<file path="src/rtl/lbm_pkg.sv">
// Shared lattice-Boltzmann definitions: grid geometry, phase encoding and RAM widths.
package lbm_pkg;

  localparam int unsigned GRID_W        = 4;
  localparam int unsigned GRID_H        = 3;
  localparam int unsigned DEPTH         = GRID_W * GRID_H;
  localparam int unsigned ADDR_W        = $clog2(DEPTH);
  localparam int unsigned DATA_WIDTH    = 16;
  localparam int unsigned ADDRESS_WIDTH = ADDR_W;

  typedef enum logic [2:0] {
    IDLE    = 3'd0,
    STREAM  = 3'd1,
    BOUNCE  = 3'd2,
    ZERO    = 3'd3,
    COLLIDE = 3'd4,
    DRAIN   = 3'd5
  } phase_t;

  // Counter width that never collapses to zero bits for degenerate sizes.
  function automatic int unsigned cnt_w(input int unsigned n);
    return (n > 1) ? $clog2(n) : 1;
  endfunction

endpackage

</file>
<file path="src/rtl/lbm_cell_walker.sv">
// Raster walker over the lattice: linear cell address plus row/column counters.
module lbm_cell_walker #(
  parameter int unsigned GRID_W = lbm_pkg::GRID_W,
  parameter int unsigned GRID_H = lbm_pkg::GRID_H,
  localparam int unsigned DEPTH  = GRID_W * GRID_H,
  localparam int unsigned ADDR_W = $clog2(DEPTH),
  localparam int unsigned ROW_W  = lbm_pkg::cnt_w(GRID_H),
  localparam int unsigned COL_W  = lbm_pkg::cnt_w(GRID_W)
) (
  input  logic              clk,
  input  logic              rst,
  input  logic              clear,
  input  logic              advance,
  output logic [ADDR_W-1:0] cell_addr,
  output logic [ROW_W-1:0]  row,
  output logic [COL_W-1:0]  col,
  output logic              last
);

  logic col_last;

  assign last     = (cell_addr == ADDR_W'(DEPTH - 1));
  assign col_last = (col == COL_W'(GRID_W - 1));

  always_ff @(posedge clk or posedge rst) begin
    if (rst) begin
      cell_addr <= '0;
      row       <= '0;
      col       <= '0;
    end else if (clear) begin
      cell_addr <= '0;
      row       <= '0;
      col       <= '0;
    end else if (advance) begin
      if (last) begin
        cell_addr <= '0;
        row       <= '0;
        col       <= '0;
      end else begin
        cell_addr <= cell_addr + ADDR_W'(1);
        if (col_last) begin
          col <= '0;
          row <= row + ROW_W'(1);
        end else begin
          col <= col + COL_W'(1);
        end
      end
    end
  end

endmodule

</file>
<file path="src/rtl/lbm_step_sequencer.sv">
// Timestep sequencer: walks the lattice through stream, bounce-back, zero, collide and drain.
module lbm_step_sequencer #(
  parameter int unsigned GRID_W      = lbm_pkg::GRID_W,
  parameter int unsigned GRID_H      = lbm_pkg::GRID_H,
  parameter int unsigned COLLIDE_LAT = 4,
  parameter int unsigned STEP_W      = 16,
  localparam int unsigned DEPTH      = GRID_W * GRID_H,
  localparam int unsigned ADDR_W     = $clog2(DEPTH)
) (
  input  logic              clk,
  input  logic              rst,
  input  logic              start,
  input  logic              abort,
  input  logic [STEP_W-1:0] num_steps,
  input  logic              stall,
  input  logic              barrier,
  output logic              busy,
  output logic              done,
  output logic [2:0]        phase,
  output logic [ADDR_W-1:0] cell_addr,
  output logic              rd_en,
  output logic              wr_en,
  output logic [3:0]        nb_ok,
  output logic [STEP_W-1:0] steps_done
);

  localparam int unsigned ROW_W   = lbm_pkg::cnt_w(GRID_H);
  localparam int unsigned COL_W   = lbm_pkg::cnt_w(GRID_W);
  localparam int unsigned DRAIN_W = lbm_pkg::cnt_w(COLLIDE_LAT);

  lbm_pkg::phase_t     phase_q, phase_d;
  logic                sub_q, sub_d;
  logic [DRAIN_W-1:0]  drain_q, drain_d;
  logic [STEP_W-1:0]   steps_q, steps_d;
  logic [STEP_W-1:0]   target_q, target_d;
  logic                done_q, done_d;
  logic                walk_adv, walk_clr, last;
  logic [ROW_W-1:0]    row;
  logic [COL_W-1:0]    col;

  lbm_cell_walker #(
    .GRID_W (GRID_W),
    .GRID_H (GRID_H)
  ) u_walker (
    .clk       (clk),
    .rst       (rst),
    .clear     (walk_clr),
    .advance   (walk_adv),
    .cell_addr (cell_addr),
    .row       (row),
    .col       (col),
    .last      (last)
  );

  always_ff @(posedge clk or posedge rst) begin
    if (rst) begin
      phase_q  <= lbm_pkg::IDLE;
      sub_q    <= 1'b0;
      drain_q  <= '0;
      steps_q  <= '0;
      target_q <= '0;
      done_q   <= 1'b0;
    end else begin
      phase_q  <= phase_d;
      sub_q    <= sub_d;
      drain_q  <= drain_d;
      steps_q  <= steps_d;
      target_q <= target_d;
      done_q   <= done_d;
    end
  end

  // sub_q marks the second cycle of a cell: STREAM write, or BOUNCE barrier write.
  always_comb begin
    phase_d  = phase_q;
    sub_d    = sub_q;
    drain_d  = drain_q;
    steps_d  = steps_q;
    target_d = target_q;
    done_d   = 1'b0;
    walk_adv = 1'b0;
    walk_clr = 1'b0;
    rd_en    = 1'b0;
    wr_en    = 1'b0;

    case (phase_q)
      lbm_pkg::IDLE: begin
        if (start) begin
          target_d = num_steps;
          steps_d  = '0;
          walk_clr = 1'b1;
          if (num_steps == '0) done_d  = 1'b1;
          else                 phase_d = lbm_pkg::STREAM;
        end
      end
      lbm_pkg::STREAM: begin
        rd_en    = !sub_q;
        wr_en    = sub_q;
        sub_d    = !sub_q;
        walk_adv = sub_q;
        if (sub_q && last) phase_d = lbm_pkg::BOUNCE;
      end
      lbm_pkg::BOUNCE: begin
        rd_en    = !sub_q;
        wr_en    = sub_q;
        sub_d    = !sub_q && barrier;
        walk_adv = sub_q || !barrier;
        if ((sub_q || !barrier) && last) phase_d = lbm_pkg::ZERO;
      end
      lbm_pkg::ZERO: begin
        wr_en    = barrier;
        walk_adv = 1'b1;
        if (last) phase_d = lbm_pkg::COLLIDE;
      end
      lbm_pkg::COLLIDE: begin
        rd_en    = 1'b1;
        walk_adv = 1'b1;
        if (last) begin
          phase_d = lbm_pkg::DRAIN;
          drain_d = '0;
        end
      end
      lbm_pkg::DRAIN: begin
        if (drain_q == DRAIN_W'(COLLIDE_LAT - 1)) begin
          drain_d = '0;
          steps_d = steps_q + STEP_W'(1);
          if (steps_d == target_q) begin
            phase_d = lbm_pkg::IDLE;
            done_d  = 1'b1;
          end else begin
            phase_d = lbm_pkg::STREAM;
          end
        end else begin
          drain_d = drain_q + DRAIN_W'(1);
        end
      end
      default: phase_d = lbm_pkg::IDLE;
    endcase

    // Backpressure holds every register; strobes keep their current decode.
    if (stall) begin
      phase_d  = phase_q;
      sub_d    = sub_q;
      drain_d  = drain_q;
      steps_d  = steps_q;
      target_d = target_q;
      done_d   = done_q;
      walk_adv = 1'b0;
      walk_clr = 1'b0;
    end

    if (abort) begin
      phase_d  = lbm_pkg::IDLE;
      sub_d    = 1'b0;
      drain_d  = '0;
      steps_d  = steps_q;
      target_d = target_q;
      done_d   = 1'b0;
      walk_adv = 1'b0;
      walk_clr = 1'b1;
    end
  end

  assign busy       = (phase_q != lbm_pkg::IDLE);
  assign done       = done_q;
  assign phase      = phase_q;
  assign steps_done = steps_q;
  // Bit order {row!=H-1, row!=0, col!=W-1, col!=0}: cell 0 decodes to 4'b1010.
  assign nb_ok = {row != ROW_W'(GRID_H - 1), row != '0, col != COL_W'(GRID_W - 1), col != '0};

endmodule

</file>
<file path="config.mk">
export PLATFORM = ihp-sg13g2
export DESIGN_NAME = lbm_step_sequencer
export DESIGN_NICKNAME = d
export VERILOG_FILES = /design/src/rtl/lbm_pkg.sv /design/src/rtl/lbm_cell_walker.sv /design/src/rtl/lbm_step_sequencer.sv
export SDC_FILE = /design/constraint.sdc
export NUM_CORES = 1
export LEC_CHECK = 0
export ABC_AREA = 0
export BUFFER_PORTS_ARGS = -buffer_cell sg13g2_buf_2
export CAP_MARGIN = 15
export CORE_AREA = 18 18 119 122
export CTS_CLUSTER_SIZE = 5
export DETAILED_ROUTE_END_ITERATION = 12
export DIE_AREA = 0 0 137 140
export PLACE_DENSITY = 0.78
export SETUP_SLACK_MARGIN = 0.2
export SLEW_MARGIN = 20
export SYNTH_ARGS = -nofsm -noshare
export SYNTH_HDL_FRONTEND = slang
export SYNTH_SLANG_ARGS = --single-unit
</file>
<file path="constraint.sdc">
create_clock -name clk -period 1.7 [get_ports clk]
set_input_delay 0.34 -clock clk [delete_from_list [all_inputs] [get_ports clk]]
set_output_delay 0.34 -clock clk [all_outputs]
set_load 0.05 [all_outputs]
</file>
Word level (Yosys, flattened, before mapping)
Index checks and enable logic that the tools add are counted.
- bits of input ports: 22
- bits in registers: 47
- logic and storage cells: 110
- equal/unequal tests: 21
- mux-type cells: 49
- add/subtract/negate cells: 5
- reductions and logical operators: 24
- bitwise logic cells: 2
- operators with widths (kind ; count):
    $mux 16 ; 2
    $pmux 16 s2 ; 1
    $mux 3 ; 9
    $mux 2 ; 12
    $ne 3x3->1 const B ; 7
    $pmux 3 s6 ; 1
    $add 16x1->16 const B ; 1
    $eq 16x16->1 ; 1
    $logic_not 16->1 ; 1
    $mux 1 ; 15
    $mux 4 ; 3
    $reduce_bool 3->1 ; 4
    $ne 2x2->1 const B ; 5
    $pmux 1 s2 ; 4
    $reduce_and 8->1 ; 1
    $reduce_bool 2->1 ; 4
    $add 2x1->2 const B ; 3
    $eq 3x2->1 const B ; 2
    $eq 3x3->1 const B ; 2
    $reduce_and 5->1 ; 1
    $add 4x1->4 const B ; 1
    $eq 2x2->1 const B ; 2
    $eq 4x4->1 const B ; 1
    $pmux 2 s2 ; 1
    other kinds (11) ; 17

Longest topological paths before layout
Gate-level depths: netlist of the first run.
- depth in word-level cells: 7
- depth in mapped cells: 8
- depth with buffers taken out: 6

Modules after synthesis
A second synthesis of the first run with hierarchy kept.
- cell total of the unflattened synthesis: 341
- area, all modules: 5326.8 µm²
- by module, submodules not included (module ; cells an instance ; times used ; area each (µm²)):
    lbm_step_sequencer ; 295 ; 1 ; 4604.6
    lbm_cell_walker ; 46 ; 1 ; 722.1

Worst setup path before layout of the first run
Ideal clock, no wire load.
- kind: register to register
- start point: reg steps_q[1], in the netlist steps_done[1]
- end point: reg done_q, in the netlist done
- buffers on the path: 1
- setup time: 0.117 ns
- required time: 1.583 ns
- path slack: 0.169 ns
- stages on the path, launching flop included: 8
- data arrival time: 1.414 ns
- path through: dfrbpq_1 -> buf_8 -> nand4_1 -> nor3_1 -> xnor2_1 -> nor3_1 -> and4_1 -> a21o_1
- cells in the longest elaborated chain, start to end: 7
- RTL lines (item ; line ; source):
    start: declaration ; lbm_step_sequencer.sv:34 ; logic [STEP_W-1:0] steps_q, steps_d;
    start signal: assignment ; lbm_step_sequencer.sv:67 ; steps_q <= steps_d;
    $add 16x1->16 ; lbm_step_sequencer.sv:126 ; steps_d = steps_q + STEP_W'(1);
    $eq 16x16->1 ; lbm_step_sequencer.sv:127 ; if (steps_d == target_q) begin
    $mux 1 ; lbm_step_sequencer.sv:127 ;
    $mux 1 ; lbm_step_sequencer.sv:124 ; if (drain_q == DRAIN_W'(COLLIDE_LAT - 1)) begin
    $pmux 1 s2 ; lbm_step_sequencer.sv:86 ; case (phase_q)
    $mux 1 ; lbm_step_sequencer.sv:141 ; if (stall) begin
    $mux 1 ; lbm_step_sequencer.sv:152 ; if (abort) begin
    end signal: assignment ; lbm_step_sequencer.sv:69 ; done_q <= done_d;
    end: declaration ; lbm_step_sequencer.sv:36 ; logic done_q, done_d;
Every way passes these cells. The select of a mux whose other input is x is not followed.
A chain may end at the register's enable or synchronous reset.

Final worst setup path of the first run
- start point: reg steps_q[11], in the netlist steps_done[11]
- end point: reg done_q, in the netlist done
Same word-level chain as after synthesis.

==> out/results.ini, run 1 <==
[setup_path]
end_kind = register
cp-endpoint = done$_DFFE_PP0P_
r2r_cells = 6
crit_fanout = 6
critPathLaunch = steps_done[11]$_DFFE_PP0P_
start_kind = register
path_class = reg2reg
rrSetupSlack_ps = 300
r2r_start = steps_done[11]$_DFFE_PP0P_
critPathArrivalTime_ps = 1530
required_ps = 1830
r2r_end = done$_DFFE_PP0P_

[global_route]
grt-ovfl-total = 0
grt_max_degree = 9
grtUsageTotal_pct = 8.16
grt_pass1_vias = 2754
grt_pass1_wl_um = 17800
antenna_found_initial = 0

[routing]
routed_via_density = 6.48
drcViolationCount = 0
dr.pass1.iters = 4
num_vias = 2909
ant_nets = 0
drt-total-wl_um = 11300
avgRoutedWirePerCell_um = 25.2
drt-initial-drc-count = 219

[placed_design]
io_buffers = 52
dpl.cell_count = 425
dpl.hpwl_um = 8800
place_congestion = 0.549
postPlaceCellArea_um2 = 5950

[cells_and_area]
nFillCells = 560
stdcell_count = 449
ff_latch_area_um2 = 2320
final_util_pct = 61.0
layout_commonest_cell = buf_2
syn_to_final_growth_pct = 15.3
fin_nets = 467
final_cell_mix = 63 x buf_2, 44 x o21ai_1, 39 x dfrbpq_1
antenna_cells = 0
final_layout_size_suffix_gt1_share_pct = 20.7
multi_input_area_um2 = 2890
final_cell_area_um2 = 6250

[power_and_ir_drop]
p_per_area_nw_per_um2 = 401
p_leak_nw = 279
ir_worst_vdd_mv = 3.54

[run]
cap_violations = 0

[synthesis]
synth_cells = 360
yosys_most_used_dff = dfrbpq_1
synth_cell_type_count = 30
synth_top_area_cell = dfrbpq_1
yosysWarnings = 1
ys_seq_area_share_pct = 42.5
avgSynthCellArea_um2 = 15.1
synth_area_leaders = dfrbpq_1 42%, o21ai_1 7.4%, mux2_1 6.7%
synth-seq-cells = 47
synth_top_area_share_pct = 42.5
synth_nets = 382
syn_area_um2 = 5420

[clock_network]
clk_latency_ps = 240
clk_path_buf_depth = 2
path_clk_slew_ps = 50
htree_levels = 3
tritoncts.num_buffers = 9
cts_tree = done
cts_root_buf = buf_4
cts.sinks = 47

[sta]
post-route-period-util_pct = 82.4
fmax_ghz = 0.714
hold_violations = 0
tns_ps = 0
fin_skew_ps = 7.81
setup_viol = 0
rsz0062_at_grt = yes
period_minus_slack_ps = 1400
worstMarginPinSlew_ps = 281
drv_fanout = 0
max_slew_margin_pct = 88.8
maxSlewViolCount = 0

[floorplanning]
die-area_um2 = 19200
nWellTaps = 0
die_y_um = 140
start_util_pct = 52.9
die_x_um = 137
coreArea_um2 = 10200
pin_count = 53
core.rowCount = 27

[run_status]
status = finished clean

[min_path]
hold_class = in2reg

final cells by class:
cell class,instances,area share (%)
multi-input cells,283,46.3
clock buffers,14,2.67
inverters,15,1.36
repair buffers,89,12.5
clock inverters,1,0.0871
flip-flops and latches,47,37.1
layer usage:
layer | wire, um | track usage, % | part of all wire, % | vias to the layer above
Metal5 | 0 | 0 | 0 | -
Metal2 | 5990 | 21.9 | 53 | 1331
Metal3 | 4820 | 12.1 | 43 | 94
Metal1 | - | - | - | 1484
Metal4 | 489 | 0.0494 | 4.3 | 0
synthesized netlist by cell type, types with 3 or more instances:
cell / count
a21o_1: 6
a21oi_1: 19
a221oi_1: 5
a22oi_1: 11
and2_1: 8
and3_1: 5
and4_1: 5
buf_1: 9
buf_2: 3
buf_8: 3
dfrbpq_1: 47
inv_1: 15
mux2_1: 20
nand2_1: 32
nand2b_1: 11
nand3_1: 11
nand4_1: 6
nor2_1: 37
nor2b_1: 14
nor3_1: 13
nor4_1: 8
o21ai_1: 44
or2_1: 8
or3_1: 3
xnor2_1: 10
timing repair:
item,4_1_cts,5_1_grt
gates resized for setup,4,17
hold buffers,0,0
setup endpoints to repair,2,7
setup buffers,2,7
pin swaps,1,4
stage by stage:
step | setup WS [ps] | hold slack (ps) | total power [W]
2_1_floorplan | 206 | 292 | 0.00193
3_3_place_gp | 287 | 308 | 0.00201
3_5_place_dp | 201 | 312 | 0.00202
4_1_cts | 210 | 286 | 0.00250
5_1_grt | 192 | 269 | 0.00259
6_report | 299 | 301 | 0.00250
registers in the layout, indices dropped and copies added, names as in the netlist:
register            flops
phase                   3
done                    1
target_q               16
drain_q                 2
steps_done             16
u_walker.row            2
sub_q                   1
u_walker.cell_addr      4
u_walker.col            2
critical path, stage by stage, from the launching register on:
cell and delay (ps):
dfrbpq_1 250, and4_1 220, nand3_1 180, mux2_1 170, a221oi_1 140, and4_1 220, a21o_1 120
power by group:
part	switching [W]	internal, W
sequential	0.0000616	0.00162
clock	0.000260	0.000230
combinational	0.000162	0.000171
worst min-delay path by stage:
stage                                           start                                end  slack (ps)  depth (start not counted)
floorplan                 u_walker.row[1]$_DFFE_PP0P_        u_walker.row[1]$_DFFE_PP0P_         290                          2
global placement    u_walker.cell_addr[3]$_DFFE_PP0P_  u_walker.cell_addr[3]$_DFFE_PP0P_         310                          2
detailed placement  u_walker.cell_addr[1]$_DFFE_PP0P_  u_walker.cell_addr[1]$_DFFE_PP0P_         310                          1
CTS                                      num_steps[9]            target_q[9]$_DFFE_PP0P_         290                          2
global route                             num_steps[9]            target_q[9]$_DFFE_PP0P_         270                          2
finish                                   num_steps[2]            target_q[2]$_DFFE_PP0P_         300                          2
cell families after synthesis:
family	share of synthesized area [%]
AOI/OAI and AO/OA	15.5
and+or+nand+nor	27.6
DFF	42.5
buffers and inverters	4.52
xor gates and xnor gates	3.21
muxes	6.70
Power figures use the tool's default switching activity.
==> run 2, diff against run 1 <==
Clock period 1.7 ns to 1.4 ns, I/O delays scaled along.
==> run 2 against run 1 <==
Core utilization is 7.2 points higher. Clock skew is 3.8 ps higher. Critical path depth stayed put. Die area stayed put. Largest cell class unchanged. First-iteration DRC count is 52% higher. Largest power group unchanged. Worst setup slack worse by 240 ps.
==> out/results.ini, run 2 (synthesis gave the netlist of run 1 again) <==
[run_status]
status = finished clean

[cells_and_area]
final_layout_size_suffix_gt1_share_pct = 27.9  ; +7.2 points
syn_to_final_growth_pct = 29.0
final_cell_mix = 74 x buf_1, 67 x buf_2, 44 x o21ai_1
antenna_cells = 0  ; unchanged
final_util_pct = 68.3  ; +7.2 points
stdcell_count = 509  ; +13%
fin_nets = 526  ; +13%
nFillCells = 480  ; -14%
final_cell_area_um2 = 6990  ; +12%
layout_commonest_cell = buf_1
ff_latch_area_um2 = 2340  ; +0.94%
multi_input_area_um2 = 2990  ; +3.4%

[sta]
max_slew_margin_pct = 86.7  ; -2.1 points
hold_slack_ps = 237  ; -64.5 ps
tns_ps = 0  ; unchanged
fin_skew_ps = 11.6  ; +3.83 ps
setup_viol = 0  ; unchanged
period_minus_slack_ps = 1340  ; -64.6 ps
post-route-period-util_pct = 95.4  ; +13 points
rsz0062_at_grt = yes
drv_fanout = 0  ; unchanged
worstMarginPinSlew_ps = 333  ; +52.5 ps
maxSlewViolCount = 0  ; unchanged
fmax_ghz = 0.748  ; +4.8%
hold_violations = 0  ; unchanged

[clock_network]
cts.sinks = 47  ; unchanged
htree_levels = 3  ; unchanged
hold_buffers = 0  ; unchanged
tritoncts.num_buffers = 9  ; unchanged
cts_root_buf = buf_4
cts_tree = done
clk_latency_ps = 240  ; about the same
clk_path_buf_depth = 2  ; unchanged
path_clk_slew_ps = 50  ; about the same

[power_and_ir_drop]
ir_worst_vdd_mv = 3.83  ; +8.2%
p_leak_nw = 252  ; -9.5%
p_per_area_nw_per_um2 = 444  ; +11%

[global_route]
antenna_found_initial = 0  ; unchanged
grtUsageTotal_pct = 8.33  ; +0.18 points
grt_pass1_wl_um = 18100  ; +2.0%
grt-ovfl-total = 0  ; unchanged
grt_max_degree = 9  ; unchanged
grt_pass1_vias = 2867  ; +4.1%

[routing]
drt-total-wl_um = 12500  ; +10%
routed_via_density = 6.27  ; -3.2%
num_vias = 3191  ; +9.7%
ant_nets = 0  ; unchanged
drcViolationCount = 0  ; unchanged
avgRoutedWirePerCell_um = 24.5  ; -2.6%
dr.pass1.iters = 4  ; unchanged
drt-initial-drc-count = 333  ; +52%

[floorplanning]
coreArea_um2 = 10200  ; unchanged
die_x_um = 137  ; unchanged
die_y_um = 140  ; unchanged
pin_count = 53  ; unchanged
start_util_pct = 52.9  ; unchanged
nWellTaps = 0  ; unchanged
core.rowCount = 27  ; unchanged
die-area_um2 = 19200  ; unchanged

[run]
cap_violations = 0  ; unchanged

[placed_design]
dpl.cell_count = 434  ; +2.1%
io_buffers = 52  ; unchanged
place_congestion = 0.545  ; -0.76%
dpl.hpwl_um = 8760  ; -0.44%
postPlaceCellArea_um2 = 6090  ; +2.4%

[setup_path]
crit_chain = and4_2, nand3_1, mux2_1, a221oi_1, and4_1, a21o_1
crit_fanout = 4  ; -2
start_kind = register
crit_buf_inv = 0  ; unchanged
crit_family = simple AND/OR/NAND/NOR gates
crit_path_max_incr_delay_ps = 210  ; -40 ps
path_class = reg2reg
slowest_stage = and4_1
required_ps = 1530  ; -300 ps
critPathArrivalTime_ps = 1470  ; -60 ps
end_kind = register

[min_path]
hold_class = in2reg

==> run 2: cell types whose count changed in the layout (fill, tap and decap cells not counted), sizes merged <==
cell / previous run / this run
buf: 103 / 163
==> run 2: path summary, 6_finish.rpt <==
check                                                  start                                 to  slack, ps  cells after the start
max                                steps_done[3]$_DFFE_PP0P_                   done$_DFFE_PP0P_         60                      6
min                                             num_steps[2]            target_q[2]$_DFFE_PP0P_        240                      2
max reg2reg                        steps_done[3]$_DFFE_PP0P_                   done$_DFFE_PP0P_         60                      6
min reg2reg                u_walker.cell_addr[1]$_DFFE_PP0P_  u_walker.cell_addr[1]$_DFFE_PP0P_        310                      1
max in group asynchronous                                rst            target_q[8]$_DFFE_PP0P_        730                      4
min in group asynchronous                                rst         steps_done[13]$_DFFE_PP0P_        320                      2
==> run 2: power breakdown <==
group | internal, W | switching [W] | total, W
sequential | 0.00197 | 0.0000762 | 0.00204
combinational | 0.000243 | 0.000212 | 0.000455
clock | 0.000287 | 0.000317 | 0.000604
total | 0.00250 | 0.000605 | 0.00310
==> run 2: timing repair <==
item,CTS,global route
setup buffers,17,42
gates resized for setup,20,40
pin swaps,14,39
setup endpoints to repair,10,47
==> run 2: area by class of cell <==
cell class	count	area share, %
sequential	47	33.5
inverter	15	1.32
clock buffer	15	2.49
timing repair buffer	148	19.9
clock inverter	1	0.0779
multi-input combinational	283	42.8
==> run 2: layer usage <==
layer / GRT usage, % / vias to the layer above / routed length [um]
Metal5: 0 / - / 0
Metal4: 0 / 0 / 836
Metal3: 11.8 / 145 / 5060
Metal2: 23.1 / 1444 / 6590
Metal1: - / 1602 / -
==> run 2: through the flow <==
| step | worst slack, ps | power (W) |
|---|---|---|
| 2_1_floorplan | 3.75 | 0.00235 |
| 3_3_place_gp | 105 | 0.00245 |
| 3_5_place_dp | 43.8 | 0.00246 |
| 4_1_cts | 58.0 | 0.00307 |
| 5_1_grt | -9.91 | 0.00322 |
| 6_report | 64.0 | 0.00310 |
==> run 3, diff against run 2 <==
==> constraint.sdc (replaced) <==
create_clock -name clk -period 1.4 [get_ports clk]
set_input_delay 0.14 -clock clk [delete_from_list [all_inputs] [get_ports clk]]
set_output_delay 0.14 -clock clk [all_outputs]
set_load 0.05 [all_outputs]
==> run 3 against run 2 <==
Worst setup slack gained 26 ps. Combinational power shrank 10%. Final area shrank 4.0%. Clock skew shrank 2.5 ps. Worst hold slack lost 130 ps. Core utilization shrank 2.8 points. Final cell count shrank 3.7%. Non-clock buffer count shrank 19.
==> out/results.ini, run 3 (synthesis gave the netlist of run 1 again) <==
[cells_and_area]
final_layout_size_suffix_gt1_share_pct = 26.5  ; -1.4 points
antenna_cells = 0  ; unchanged
layout_commonest_cell = buf_2
nFillCells = 512  ; +6.7%
syn_to_final_growth_pct = 23.8
fin_nets = 507  ; -3.6%
final_cell_mix = 66 x buf_2, 62 x buf_1, 44 x o21ai_1
stdcell_count = 490  ; -3.7%
final_util_pct = 65.5  ; -2.8 points

[sta]
max_slew_margin_pct = 87.1  ; +0.43 points
hold_violations = 0  ; unchanged
fin_skew_ps = 9.12  ; -2.53 ps
fmax_ghz = 0.763  ; +2.0%
rsz0062_at_grt = yes
post-route-period-util_pct = 93.6  ; -1.8 points
period_minus_slack_ps = 1310  ; -25.6 ps
worstMarginPinSlew_ps = 322  ; -10.9 ps
setup_viol = 0  ; unchanged
drv_fanout = 0  ; unchanged
maxSlewViolCount = 0  ; unchanged
tns_ps = 0  ; unchanged

[setup_path]
critPathArrivalTime_ps = 1430  ; -40 ps
r2r_end = done$_DFFE_PP0P_
rrSetupSlack_ps = 90  ; +30 ps
crit_fanout = 5  ; +1
path_class = reg2reg
required_ps = 1520  ; about the same
start_kind = register
r2r_start = steps_done[1]$_DFFE_PP0P_
end_kind = register
r2r_cells = 6  ; unchanged

[routing]
drt-initial-drc-count = 306  ; -8.1%
drt-total-wl_um = 11700  ; -6.0%
dr.pass1.iters = 4  ; unchanged
num_vias = 3080  ; -3.5%
avgRoutedWirePerCell_um = 24.0  ; -2.3%
drcViolationCount = 0  ; unchanged
ant_nets = 0  ; unchanged
routed_via_density = 6.29  ; +0.26%

[clock_network]
cts.sinks = 47  ; unchanged
cts_root_buf = buf_4
clk_latency_ps = 230  ; about the same
tritoncts.num_buffers = 9  ; unchanged
clk_path_buf_depth = 2  ; unchanged
hold_buffers = 0  ; unchanged
cts_tree = done
htree_levels = 3  ; unchanged
path_clk_slew_ps = 50  ; about the same

[floorplanning]
pin_count = 53  ; unchanged
start_util_pct = 52.9  ; unchanged
coreArea_um2 = 10200  ; unchanged
die_y_um = 140  ; unchanged
die_x_um = 137  ; unchanged
die-area_um2 = 19200  ; unchanged
core.rowCount = 27  ; unchanged
nWellTaps = 0  ; unchanged

[placed_design]
dpl.hpwl_um = 8600  ; -1.9%
io_buffers = 52  ; unchanged
place_congestion = 0.543  ; -0.42%
dpl.cell_count = 432  ; -0.46%

[min_path]
hold_start = num_steps[3]
hold_class = in2reg
hold_depth = 2  ; unchanged
hold_end = target_q[3]$_DFFE_PP0P_

[global_route]
antenna_found_initial = 0  ; unchanged
grt-ovfl-total = 0  ; unchanged
grt_pass1_vias = 2849  ; -0.63%
grt_max_degree = 9  ; unchanged
grtUsageTotal_pct = 8.02  ; -0.31 points
grt_pass1_wl_um = 17700  ; -2.3%

[power_and_ir_drop]
ir_worst_vdd_mv = 3.39  ; -12%
finalPower_w = 0.00306  ; -1.5%
p_per_area_nw_per_um2 = 456  ; +2.6%
p_leak_nw = 262  ; +4.0%

[run_status]
status = finished clean

[run]
cap_violations = 0  ; unchanged

-- run 3: cell types whose count changed in the layout (fill, tap and decap cells not counted), moves of 2 or more --
cell / previous run / this run
buf_1: 74 / 62
and2_1: 6 / 4
inv_1: 12 / 14
nand2_2: 6 / 4
buf_8: 11 / 4
and2_2: 2 / 4
nand2_1: 26 / 28
-- run 3: repair_timing --
item,4_1_cts,5_1_grt
resized for setup,12,31
endpoints found under the setup margin,16,33
setup buffers,11,31
pin swaps,9,13
-- run 3: how the worst max path moves through the flow --
stage | startpoint | to | slack (ps) | depth (start not counted)
finish | steps_done[1]$_DFFE_PP0P_ | done$_DFFE_PP0P_ | 90 | 6
global route | steps_done[2]$_DFFE_PP0P_ | phase[0]$_DFFE_PP0P_ | 30 | 7
CTS | steps_done[3]$_DFFE_PP0P_ | done$_DFFE_PP0P_ | 80 | 6
detailed placement | steps_done[0]$_DFFE_PP0P_ | done$_DFFE_PP0P_ | 80 | 6
global placement | steps_done[2]$_DFFE_PP0P_ | done$_DFFE_PP0P_ | 110 | 7
floorplan | steps_done[2]$_DFFE_PP0P_ | done$_DFFE_PP0P_ | 4 | 7
-- run 3: power breakdown --
group	internal [W]	switching [W]	total, W
clock	0.000287	0.000316	0.000603
combinational	0.000215	0.000193	0.000408
sequential	0.00197	0.0000765	0.00204
-- run 3: critical path: stages, from the launching register on --
cell,delay [ps]
dfrbpq_2,210
and4_2,210
nand3_1,110
mux2_1,150
a221oi_1,180
and4_1,210
a21o_1,120
-- run 3: final cells by class --
cell class              instances  area (um2)  area share [%]
clock buffers                  15         174            2.60
flip-flops and latches         47        2340            34.9
repair buffers                129        1140            17.0
multi-input cells             283        2960            44.1
inverters                      15        85.3            1.27
clock inverters                 1        5.44          0.0811
-- run 3: through the flow --
stage	hold WS (ps)	cell area (um2)	setup slack [ps]
detailed placement	298	6070	82.9
CTS	95.0	6380	75.2
global route	80.0	6710	26.1
floorplan	269	5540	3.75
finish	111	6710	89.6
global placement	288	6070	113
-- run 3: layer usage --
metal   wire length [um]  GRT usage (%)  vias up
Metal1                 -              -     1562
Metal2              6080           21.2     1385
Metal3              5010           12.1      126
Metal5                69              0        -
Metal4               581         0.0494        7
